File: src/rtl/load_store_unit_pkg.sv
// Shared types and helpers for the data-memory load/store stage.
package load_store_unit_pkg;

  localparam int unsigned XLEN = 32;
  localparam int unsigned BE_W = XLEN / 8;

  typedef enum logic [1:0] {
    LSU_BYTE = 2'd0,
    LSU_HALF = 2'd1,
    LSU_WORD = 2'd2
  } lsu_size_e;

  typedef enum logic [1:0] {
    IDLE        = 2'd0,
    WAIT_GNT    = 2'd1,
    WAIT_RVALID = 2'd2
  } lsu_state_e;

  // Byte enables for an access of the given size at byte offset off.
  function automatic logic [BE_W-1:0] lsu_byte_en(lsu_size_e size, logic [1:0] off);
    case (size)
      LSU_BYTE: return 4'b0001 << off;
      LSU_HALF: return 4'b0011 << off;
      default:  return 4'b1111;
    endcase
  endfunction

  // Replicate right-aligned store data onto every lane it could occupy.
  function automatic logic [XLEN-1:0] lsu_lane_wdata(lsu_size_e size, logic [XLEN-1:0] wdata);
    case (size)
      LSU_BYTE: return {4{wdata[7:0]}};
      LSU_HALF: return {2{wdata[15:0]}};
      default:  return wdata;
    endcase
  endfunction

  // Halfwords need even addresses; words (and the unused encoding) need word alignment.
  function automatic logic lsu_misaligned(lsu_size_e size, logic [1:0] off);
    case (size)
      LSU_BYTE: return 1'b0;
      LSU_HALF: return off[0];
      default:  return off != 2'b00;
    endcase
  endfunction

endpackage

File: src/rtl/lsu_rdata_align.sv
// Selects the addressed lane of a load response and sign/zero extends it to 32 bits.
module lsu_rdata_align
  import load_store_unit_pkg::*;
(
  input  logic [XLEN-1:0] i_rdata,
  input  logic [1:0]      i_off,
  input  lsu_size_e       i_size,
  input  logic            i_sign_ext,
  output logic [XLEN-1:0] o_rdata_c
);

  logic [7:0]  w_byte;
  logic [15:0] w_half;

  always_comb begin
    w_byte = i_rdata[7:0];
    case (i_off)
      2'd1:    w_byte = i_rdata[15:8];
      2'd2:    w_byte = i_rdata[23:16];
      2'd3:    w_byte = i_rdata[31:24];
      default: w_byte = i_rdata[7:0];
    endcase
  end

  assign w_half = i_off[1] ? i_rdata[31:16] : i_rdata[15:0];

  always_comb begin
    o_rdata_c = i_rdata;
    case (i_size)
      LSU_BYTE: o_rdata_c = {{24{i_sign_ext & w_byte[7]}}, w_byte};
      LSU_HALF: o_rdata_c = {{16{i_sign_ext & w_half[15]}}, w_half};
      default:  o_rdata_c = i_rdata;
    endcase
  end

endmodule

File: src/rtl/load_store_unit.sv
// Data-memory stage: one load or store at a time over a req/gnt/rvalid bus,
// with alignment checking, per-wait-state timeout and a one-cycle completion pulse.
module load_store_unit
  import load_store_unit_pkg::*;
#(
  parameter int unsigned MAX_WAIT = 16,
  parameter int unsigned CNT_W    = 5
) (
  input  logic            clk,
  input  logic            reset,
  input  logic            lsu_enable_ip,
  input  logic            lsu_we_ip,
  input  logic [1:0]      lsu_size_ip,
  input  logic            lsu_sign_ext_ip,
  input  logic [XLEN-1:0] alu_result_ip,
  input  logic [XLEN-1:0] lsu_wdata_ip,
  output logic            lsu_busy_op,
  output logic            lsu_valid_op,
  output logic [XLEN-1:0] lsu_rdata_op,
  output logic            lsu_err_op,
  output logic            data_req_op,
  output logic [XLEN-1:0] data_addr_op,
  output logic            data_we_op,
  output logic [BE_W-1:0] data_be_op,
  output logic [XLEN-1:0] data_wdata_op,
  input  logic            data_gnt_ip,
  input  logic            data_rvalid_ip,
  input  logic [XLEN-1:0] data_rdata_ip,
  input  logic            data_err_ip
);

  localparam logic [CNT_W-1:0] LAST_CNT = CNT_W'(MAX_WAIT - 1);

  lsu_state_e      r_state;
  logic [CNT_W-1:0] r_cnt;
  logic            r_busy;
  logic            r_valid;
  logic            r_err;
  logic [XLEN-1:0] r_rdata;
  logic            r_req;
  logic [XLEN-1:0] r_addr;
  logic            r_we;
  logic [BE_W-1:0] r_be;
  logic [XLEN-1:0] r_wdata;
  lsu_size_e       r_size;
  logic            r_sign_ext;
  logic [1:0]      r_off;

  lsu_size_e       w_size;
  logic            w_misaligned;
  logic            w_timeout;
  logic [XLEN-1:0] w_load_data;

  assign w_size       = lsu_size_e'(lsu_size_ip);
  assign w_misaligned = lsu_misaligned(w_size, alu_result_ip[1:0]);
  assign w_timeout    = (MAX_WAIT != 0) && (r_cnt == LAST_CNT);

  lsu_rdata_align u_rdata_align (
    .i_rdata    (data_rdata_ip),
    .i_off      (r_off),
    .i_size     (r_size),
    .i_sign_ext (r_sign_ext),
    .o_rdata_c  (w_load_data)
  );

  // FSM, wait counter, bus request registers and completion pulse.
  always_ff @(posedge clk) begin
    if (reset) begin
      r_state    <= IDLE;
      r_cnt      <= '0;
      r_busy     <= 1'b0;
      r_valid    <= 1'b0;
      r_err      <= 1'b0;
      r_rdata    <= '0;
      r_req      <= 1'b0;
      r_addr     <= '0;
      r_we       <= 1'b0;
      r_be       <= '0;
      r_wdata    <= '0;
      r_size     <= LSU_BYTE;
      r_sign_ext <= 1'b0;
      r_off      <= 2'b00;
    end else begin
      r_valid <= 1'b0;
      r_err   <= 1'b0;
      r_rdata <= '0;
      case (r_state)
        IDLE: begin
          r_cnt <= '0;
          if (lsu_enable_ip) begin
            if (w_misaligned) begin
              r_valid <= 1'b1;
              r_err   <= 1'b1;
            end else begin
              r_state    <= WAIT_GNT;
              r_busy     <= 1'b1;
              r_req      <= 1'b1;
              r_addr     <= {alu_result_ip[31:2], 2'b00};
              r_we       <= lsu_we_ip;
              r_be       <= lsu_byte_en(w_size, alu_result_ip[1:0]);
              r_wdata    <= lsu_lane_wdata(w_size, lsu_wdata_ip);
              r_size     <= w_size;
              r_sign_ext <= lsu_sign_ext_ip;
              r_off      <= alu_result_ip[1:0];
            end
          end
        end
        WAIT_GNT: begin
          if (data_gnt_ip) begin
            r_state <= WAIT_RVALID;
            r_req   <= 1'b0;
            r_cnt   <= '0;
          end else if (w_timeout) begin
            r_state <= IDLE;
            r_busy  <= 1'b0;
            r_req   <= 1'b0;
            r_cnt   <= '0;
            r_valid <= 1'b1;
            r_err   <= 1'b1;
          end else begin
            r_cnt <= r_cnt + CNT_W'(1);
          end
        end
        WAIT_RVALID: begin
          if (data_rvalid_ip) begin
            r_state <= IDLE;
            r_busy  <= 1'b0;
            r_cnt   <= '0;
            r_valid <= 1'b1;
            r_err   <= data_err_ip;
            // Stores and errored loads return zero data.
            r_rdata <= (!r_we && !data_err_ip) ? w_load_data : '0;
          end else if (w_timeout) begin
            r_state <= IDLE;
            r_busy  <= 1'b0;
            r_cnt   <= '0;
            r_valid <= 1'b1;
            r_err   <= 1'b1;
          end else begin
            r_cnt <= r_cnt + CNT_W'(1);
          end
        end
        default: begin
          r_state <= IDLE;
          r_busy  <= 1'b0;
          r_req   <= 1'b0;
          r_cnt   <= '0;
        end
      endcase
    end
  end

  assign lsu_busy_op   = r_busy;
  assign lsu_valid_op  = r_valid;
  assign lsu_err_op    = r_err;
  assign lsu_rdata_op  = r_rdata;
  assign data_req_op   = r_req;
  assign data_addr_op  = r_addr;
  assign data_we_op    = r_we;
  assign data_be_op    = r_be;
  assign data_wdata_op = r_wdata;

endmodule

File: config.mk
export PLATFORM = ihp-sg13g2
export DESIGN_NAME = load_store_unit
export DESIGN_NICKNAME = d
export VERILOG_FILES = /design/src/rtl/load_store_unit_pkg.sv /design/src/rtl/lsu_rdata_align.sv /design/src/rtl/load_store_unit.sv
export SDC_FILE = /design/constraint.sdc
export NUM_CORES = 1
export LEC_CHECK = 0
export ABC_AREA = 1
export BUFFER_PORTS_ARGS = -buffer_cell sg13g2_buf_2
export CORE_MARGIN = 20
export CORE_UTILIZATION = 55
export DETAILED_ROUTE_END_ITERATION = 16
export PLACE_DENSITY = 0.88
export SLEW_MARGIN = 20
export SYNTH_ARGS = -nofsm -noshare
export SYNTH_HDL_FRONTEND = slang
export SYNTH_SLANG_ARGS = --single-unit
File: constraint.sdc
create_clock -name clk -period 2 [get_ports clk]
set_input_delay 0.1 -clock clk [delete_from_list [all_inputs] [get_ports clk]]
set_output_delay 0.1 -clock clk [all_outputs]
set_load 0.05 [all_outputs]
File: ihp-sg13g2_excerpts/config.mk
# From ihp-sg13g2/config.mk (excerpt)
# The design's config.mk overrides what is set with ?=.
export DONT_USE_CELLS += \
sg13g2_lgcp_1 \
sg13g2_sighold \
sg13g2_slgcp_1 \
sg13g2_dfrbp_2
export IO_PLACER_V ?= Metal2
export IO_PLACER_H ?= Metal3
export MIN_ROUTING_LAYER    ?= Metal2
export MAX_ROUTING_LAYER    ?= Metal5
File: ihp-sg13g2_excerpts/tech.lef
# From ihp-sg13g2/lef/sg13g2_tech.lef (excerpt)
LAYER Metal1
  TYPE ROUTING ;
  DIRECTION HORIZONTAL ;
  PITCH 0.42 ;
  WIDTH 0.16 ;
END Metal1
LAYER Metal2
  TYPE ROUTING ;
  DIRECTION VERTICAL ;
  PITCH 0.48 ;
  WIDTH 0.20 ;
END Metal2
LAYER Metal3
  TYPE ROUTING ;
  DIRECTION HORIZONTAL ;
  PITCH 0.42 ;
  WIDTH 0.20 ;
END Metal3
LAYER Metal4
  TYPE ROUTING ;
  DIRECTION VERTICAL ;
  PITCH 0.48 ;
  WIDTH 0.20 ;
END Metal4
LAYER Metal5
  TYPE ROUTING ;
  DIRECTION HORIZONTAL ;
  PITCH 0.42 ;
  WIDTH 0.20 ;
END Metal5
# From ihp-sg13g2/lef/sg13g2_stdcell.lef (excerpt)
SITE CoreSite
  CLASS CORE ;
  SIZE 0.48 BY 3.78 ;
END CoreSite
File: ihp-sg13g2_excerpts/setRC.tcl
# From ihp-sg13g2/setRC.tcl (excerpt)
# kohm/um and pF/um, for estimates until the routed wires are extracted.
set_layer_rc -layer Metal2 -resistance 2.53519E-03 -capacitance 1.69121E-04
set_layer_rc -layer Metal3 -resistance 1.54329E-03 -capacitance 1.82832E-04
set_layer_rc -layer Metal4 -resistance 6.31424E-04 -capacitance 1.66454E-04
set_layer_rc -layer Metal5 -resistance 6.84051E-04 -capacitance 8.57431E-05
set_wire_rc -signal -resistance 2.07259E-03 -capacitance 1.73072E-04
set_wire_rc -clock -resistance 2.48603E-03 -capacitance 1.44812E-04
File: ihp-sg13g2_excerpts/cells.lib
/* Excerpt of the cell library that the flow read, with its values unchanged. It holds, for a
   selection of cell families, the type with the most total area after synthesis. Some cells of the
   worst setup path after synthesis are included. Some of that path's arcs have their delay table,
   with only the index points near the path's slews and loads. Of an arc's conditions, only those
   that set its delay on the path are kept. Further tables are examples, with their first few index
   points only. Everything else is left out. */
/* ihp-sg13g2/lib/sg13g2_stdcell_typ_1p20V_25C.lib */
library (sg13g2_stdcell_typ_1p20V_25C) {
  delay_model : table_lookup;
  capacitive_load_unit (1,pf);
  leakage_power_unit : "1pW";
  time_unit : "1ns";
  voltage_unit : "1V";
  nom_temperature : 25;
  nom_voltage : 1.2;
  operating_conditions (sg13g2_stdcell_typ_1p20V_25C) {
    process : 1;
    temperature : 25;
    voltage : 1.2;
  }
  lu_table_template (TIMING_DELAY_7x7ds1) {
    variable_1 : input_net_transition;
    variable_2 : total_output_net_capacitance;
  }
  power_lut_template (passive_POWER_7x1ds1) {
    variable_1 : input_transition_time;
  }
  cell (sg13g2_a21oi_1) {
    area : 9.072;
    cell_leakage_power : 114.477;
    pin (Y) {
      direction : "output";
      function : "!((A1*A2)+B1)";
      timing () {
        related_pin : "B1";
        timing_sense : negative_unate;
        timing_type : combinational;
        when : "(A1 * !A2)";
        cell_fall (TIMING_DELAY_7x7ds1) {
          index_1 ("0.0186, 0.0966");
          index_2 ("0.001, 0.0234, 0.039");
          values ( \
            "0.0222611, 0.0743531, 0.10908", \
            "0.0440485, 0.120523, 0.158282" \
          );
        }
      }
    }
    pin (A1) {
      direction : "input";
      capacitance : 0.00301392;
    }
    pin (A2) {
      direction : "input";
      capacitance : 0.00304949;
    }
    pin (B1) {
      direction : "input";
      capacitance : 0.00287829;
    }
  }
  cell (sg13g2_and2_1) {
    area : 9.072;
    pin (X) {
      direction : "output";
      function : "(A*B)";
      timing () {
        related_pin : "A";
        timing_sense : positive_unate;
        timing_type : combinational;
        cell_rise (TIMING_DELAY_7x7ds1) {
          index_1 ("0.0186, 0.0966, 0.174");
          index_2 ("0.001, 0.0234, 0.039");
          values ( \
            "0.0662975, 0.135082, 0.178785", \
            "0.0984872, 0.168245, 0.211872", \
            "0.119611, 0.190195, 0.234048" \
          );
        }
      }
    }
    pin (A) {
      direction : "input";
      capacitance : 0.00254256;
    }
    pin (B) {
      direction : "input";
      capacitance : 0.00253612;
    }
  }
  cell (sg13g2_buf_8) {
    area : 23.5872;
    pin (X) {
      direction : "output";
      function : "A";
      timing () {
        related_pin : "A";
        timing_sense : positive_unate;
        timing_type : combinational;
        cell_fall (TIMING_DELAY_7x7ds1) {
          index_1 ("0.0186, 0.0966");
          index_2 ("0.001, 0.1872");
          values ( \
            "0.0630408, 0.128584", \
            "0.100198, 0.166951" \
          );
        }
      }
    }
    pin (A) {
      direction : "input";
      capacitance : 0.00856578;
    }
  }
  cell (sg13g2_dfrbpq_1) {
    area : 48.9888;
    cell_leakage_power : 510.516;
    pin (Q) {
      direction : "output";
      function : "IQ";
      timing () {
        related_pin : "CLK";
        timing_sense : non_unate;
        timing_type : rising_edge;
        cell_fall (TIMING_DELAY_7x7ds1) {
          index_1 ("0.0186, 0.0966");
          index_2 ("0.001, 0.0234");
          values ( \
            "0.154285, 0.209118", \
            "0.191894, 0.246853" \
          );
        }
      }
    }
    pin (CLK) {
      direction : "input";
      capacitance : 0.00276968;
      internal_power () {
        rise_power (passive_POWER_7x1ds1) {
          index_1 ("0.0186, 0.0966, 0.174");
          values ( \
            "0.0110468, 0.0106605, 0.0106869" \
          );
        }
      }
    }
    pin (D) {
      direction : "input";
      capacitance : 0.00141962;
    }
    pin (RESET_B) {
      direction : "input";
      capacitance : 0.00508666;
    }
    ff (IQ,IQN) {
      clear : "RESET_B'";
      clocked_on : "CLK";
      next_state : "D";
    }
  }
  cell (sg13g2_inv_4) {
    area : 10.8864;
    pin (Y) {
      direction : "output";
      function : "!(A)";
      timing () {
        related_pin : "A";
        timing_sense : negative_unate;
        timing_type : combinational;
        cell_fall (TIMING_DELAY_7x7ds1) {
          index_1 ("0.0186, 0.0966");
          index_2 ("0.001, 0.0936");
          values ( \
            "0.0162646, 0.0721143", \
            "0.0319803, 0.117677" \
          );
        }
      }
    }
    pin (A) {
      direction : "input";
      capacitance : 0.0112211;
    }
  }
  cell (sg13g2_nor2b_2) {
    area : 12.7008;
    pin (Y) {
      direction : "output";
      function : "!(A+!B_N)";
      timing () {
        related_pin : "B_N";
        timing_sense : positive_unate;
        timing_type : combinational;
        cell_rise (TIMING_DELAY_7x7ds1) {
          index_1 ("0.0186, 0.0966, 0.174");
          index_2 ("0.001, 0.0468");
          values ( \
            "0.0785573, 0.213982", \
            "0.116584, 0.252127", \
            "0.14183, 0.278166" \
          );
        }
      }
    }
    pin (A) {
      direction : "input";
      capacitance : 0.00567165;
    }
    pin (B_N) {
      direction : "input";
      capacitance : 0.00268047;
    }
  }
  cell (sg13g2_o21ai_1) {
    area : 9.072;
    cell_leakage_power : 126.64;
    pin (Y) {
      direction : "output";
      function : "!((A1+A2)*B1)";
    }
    pin (A1) {
      direction : "input";
      capacitance : 0.00337155;
    }
    pin (A2) {
      direction : "input";
      capacitance : 0.0033406;
    }
    pin (B1) {
      direction : "input";
      capacitance : 0.00320963;
    }
  }
}
[The excerpt's cells in the synthesized netlist]
Cells by type
  dfrbpq_1: number 115, total area 5633.7 um^2
  a21oi_1: number 111, total area 1007.0 um^2
  o21ai_1: number 78, total area 707.6 um^2
  buf_8: number 8, total area 188.7 um^2
  and2_1: number 2, total area 18.1 um^2
  nor2b_2: number 1, total area 12.7 um^2
  inv_4: number 1, total area 10.9 um^2
  types not in the excerpt (21): number 296, total area 2325.1 um^2
  total: number 612, total area 9903.8 um^2

[Worst setup path after synthesis, arc by arc]
Ideal clock, no wire load.
Start of the path
  kind: register to register
  launch clock arrival: 0.0000 ns
Arcs
  dfrbpq_1: pins CLK->Q, transitions rise->fall, input transition 0.0000 ns, load 0.0119 pF, cell delay 0.1721 ns
  nor2_1: pins A->Y, transitions fall->rise, input transition 0.0459 ns, load 0.0146 pF, cell delay 0.1310 ns
  and2_1: pins A->X, transitions rise->rise, input transition 0.1388 ns, load 0.0059 pF, cell delay 0.1253 ns
  nor2b_2: pins B_N->Y, transitions rise->rise, input transition 0.0413 ns, load 0.0087 pF, cell delay 0.1124 ns
  buf_8: pins A->X, transitions rise->rise, input transition 0.0613 ns, load 0.0433 pF, cell delay 0.0933 ns
  inv_4: pins A->Y, transitions rise->fall, input transition 0.0365 ns, load 0.0253 pF, cell delay 0.0364 ns
  buf_8: pins A->X, transitions fall->fall, input transition 0.0283 ns, load 0.0362 pF, cell delay 0.0801 ns
  a21oi_1: pins B1->Y, transitions fall->rise, input transition 0.0293 ns, load 0.0030 pF, cell delay 0.0597 ns
  a21oi_1: pins B1->Y, transitions rise->fall, input transition 0.0540 ns, load 0.0028 pF, cell delay 0.0374 ns
  nor2_1: pins B->Y, transitions fall->rise, input transition 0.0716 ns, load 0.0014 pF, cell delay 0.0536 ns
End of the path
  arrival: 0.9011 ns
  data required time: 1.8772 ns
  path slack: 0.9761 ns

==> impl_metrics.csv <==
group,metric,value,unit
timing,finalClockSkew,14.5,ps
critical_path,timing.critical_path.slowest_cell_delay,440,ps
cells_and_area,drive_gt1_share,23.8,%
global_routing,grt.total_usage,15.7,%
power_and_ir_drop,combPwrFrac,15.4,%
power_and_ir_drop,power_per_cell_area,416,nW/µm²
power_and_ir_drop,netSwitchingPower,1.51,mW
hold_path,hold_depth,5,
critical_path,worstSetupEndpointType,"flip-flop",
die,die_width,174,µm
critical_path,worstSetupStartpointType,"flip-flop",
critical_path,critPathArrivalTime,2280,ps
critical_path,crit_required,2310,ps
timing,final_slew_viol_count,0,
clock_tree,clkTransAtPathRegs,50,ps
route,routed_wirelength,37400,µm
critical_path,r2r_end,"lsu_rdata_op[4]",
global_routing,grt_use_metal4,3.64,%
critical_path,worst-setup-path-type,"reg2reg",
timing,timing.hold.ws,19.9,ps
critical_path,cp_max_fanout,7,
placement,placed_area,12500,µm²
run_status,outcome,"complete, but fails checks",
cells_and_area,final_nets,1221,
die,dieArea,30300,µm²
global_routing,via_count_of_the_first_global_routing_pass,6680,
cells_and_area,mostFrequentLayoutCells,"210 x buf_2, 115 x dfrbpq_1, 115 x tiehi, 113 x dlygate4sd3_1, 109 x a21oi_1",
die,core_area,17200,µm²
global_routing,groute.layer.metal2.usage,41.8,%
synthesis,yosys_warnings,1,
clock_tree,cts-buffers-inserted,49,
synthesis,netlist-cell-type-count,28,
clock_tree,max-clock-path-buffers,3,
global_routing,globalRoutemetal3Util,20.6,%
global_routing,globalRoute.busiestLayer,"Metal2",
power_and_ir_drop,power.static_leakage,279,nW
timing,finalSetupViolations,0,
cells_and_area,layout.cells.most_common,"buf_2",
critical_path,worst_reg2reg_path_length_in_cells,9,
route,remaining_drc_errors,0,
job,cap_violations,0,
power_and_ir_drop,irDropWorstVdd,0.00423,V
global_routing,grt_max_degree,17,
route,wire_per_inst,33.2,µm
die,initial_core_util,57.5,%
run_status,violations_in_the_final_reports,"fanout limit",
route,vias_per_cell,6.32,
timing,clock.fmax,508,MHz
clock_tree,cts_htree_levels,5,
timing,worst_slew_margin_rel,85.2,%
synthesis,syn_inst,612,
critical_path,worst_r2r_setup_slack,30,ps
hold_path,hold_class,"in2reg",
synthesis,synth.avg_cell_area,16.2,µm²
route,route.vias.total,7120,
timing,final_hold_fails,0,
cells_and_area,area_growth_syn_to_layout,54.5,%
synthesis,ys_ff_latch,115,
global_routing,grt_first_pass_wirelength,52900,µm
clock_tree,tritoncts,"done",
power_and_ir_drop,intPower,4.85,mW
power_and_ir_drop,totalPowerFinal,6.36,mW
global_routing,number_of_antenna_violations_at_the_first_check_in_global_routing,0,
cells_and_area,post_route_cell_area,15300,µm²
timing,fanout_violations,1,
synthesis,yosysSeqAreaShare,56.9,%
cells_and_area,final_core_util,88.9,%
timing,worst_slew_pin_slew,372,ps
route,drt_first_iter_violations,750,
placement,numPortBuffers,208,
power_and_ir_drop,pwr-share-seq,52.7,%
critical_path,timing.critical_path.slowest_stage_cell,"dlygate4sd3_1",
timing,fin_crit_sh,98.4,%
synthesis,post_synth_instance_area,9900,µm²
placement,half_perimeter_wire_length_of_the_detailed_placement_result,19400,µm
cells_and_area,num_antenna_cells,0,
timing,fin_ws,31.6,ps
die,rows,34,
route,detail_route.first_pass.iterations,5,
die,well_tap_count,0,
hold_path,whs_endpoint,"lsu_valid_op",
route,drtAntennaViolNets,0,
clock_tree,clk-insertion-delay-late,430,ps
power_and_ir_drop,clock_power_share,31.9,%
die,num_io_pins,211,
hold_path,hold_path_startpoint,"data_rvalid_ip",
clock_tree,clock_sink_count,115,
clock_tree,clockRootBuffer,"buf_4",
timing,post_route_minimum_period,1970,ps
die,die_height,174,µm
placement,place.gp.congestion,0.616,
critical_path,timing.critical_path.cells,"inv_1 > nor2_1 > inv_1 > a21oi_2 > buf_1 > a22oi_1 > dlygate4sd3_1 > a21oi_1 > dlygate4sd3_1",
power_and_ir_drop,netSwitchingFraction,23.7,%
global_routing,grt-ovfl-total,0,
placement,placement.setup.worst_slack,480,ps
critical_path,worst_r2r_startpoint,"r_off[1]",
==> per-layer routing <==
metal / wire length (µm) / share of wire, % / vias up
Metal2: 17700 / 47 / 3318
Metal4: 5670 / 15 / 36
Metal5: 137 / 0.37 / -
Metal1: - / - / 3027
Metal3: 13900 / 37 / 739
==> layout make-up <==
cell class | count | area [µm²]
Clock inverter | 13 | 70.8
Tie cell | 117 | 849
Fill cell | 464 | 1910
Multi-Input combinational cell | 361 | 3230
Timing Repair Buffer | 380 | 4160
Inverter | 91 | 503
Clock buffer | 49 | 856
Sequential cell | 115 | 5630
==> worst max-delay path, delay by kind of cell (launching register included) <==
| family | cells | cell delay [ps] |
|---|---|---|
| AO/OA/AOI/OAI | 3 | 320 |
| buffers and inverters | 5 | 1150 |
| flip-flops | 1 | 250 |
| AND/OR/NAND/NOR | 1 | 130 |
==> cells in the mapped netlist (all sizes together) <==
master	number	area share, %
dfrbpq	115	57
a21oi	112	10
inv	91	5.1
o21ai	78	7.1
nand2	48	3.6
nor2	47	3.5
buf	43	5.4
a22oi	26	2.8
nor3	23	2.2
nand2b	8	0.73
a221oi	6	0.88
nand3	6	0.55
and2	2	0.18
and3	2	0.26
nor2b	2	0.22
a21o	1	0.13
tiehi	1	0.073
tielo	1	0.073
==> sequential cells by signal, indices dropped and copies added, names as in the netlist, 2 cells and up <==
register / count
lsu_rdata_op: 32
data_be_op: 4
r_size: 2
r_state: 2
data_wdata_op: 32
data_addr_op: 30
r_cnt: 5
r_off: 2
==> worst max path at each step <==
stage | slack [ps] | start | to
after floorplan | 980 | r_state[1] | data_wdata_op[30]
after global placement | 560 | r_state[1] | data_addr_op[14]
after detailed placement | 480 | r_state[1] | data_addr_op[27]
after CTS | 250 | r_off[1] | lsu_rdata_op[2]
after global routing | -40 | r_off[1] | lsu_rdata_op[4]
final | 30 | r_off[1] | lsu_rdata_op[4]
==> stage by stage <==
| stage | std cells | setup TNS (ps) |
|---|---|---|
| finish | 1126 | 0 |
| floorplan | 727 | 0 |
| global placement | 946 | 0 |
| global route | 1126 | -35.1 |
| detailed placement | 946 | 0 |
| CTS | 1121 | 0 |
==> power groups by stage <==
stage                     sequential, mW  clock, mW  combinational [mW]
after floorplan                     3.57          0               0.304
after global placement              3.37          0               0.720
after detailed placement            3.37          0               0.737
after CTS                           3.34       1.94               0.890
after global routing                3.36       2.13                1.04
final                               3.35       2.03               0.980
==> cells by family after synthesis <==
family / after synthesis / share of synthesized area [%]
buffers and inverters: 134 / 10.5
other: 2 / 0.147
and+or+nand+nor: 138 / 11.2
AOI/OAI and AO/OA: 223 / 21.3
DFF: 115 / 56.9
==> repair_timing <==
action / in CTS / in global routing
hold buffers: 113 / 0
setup buffers: 0 / 5
gates resized for setup: 0 / 2
setup endpoints to repair: 0 / 1
hold endpoints to repair: 104 / 0
Note: power is estimated with default switching activity, not from simulation.
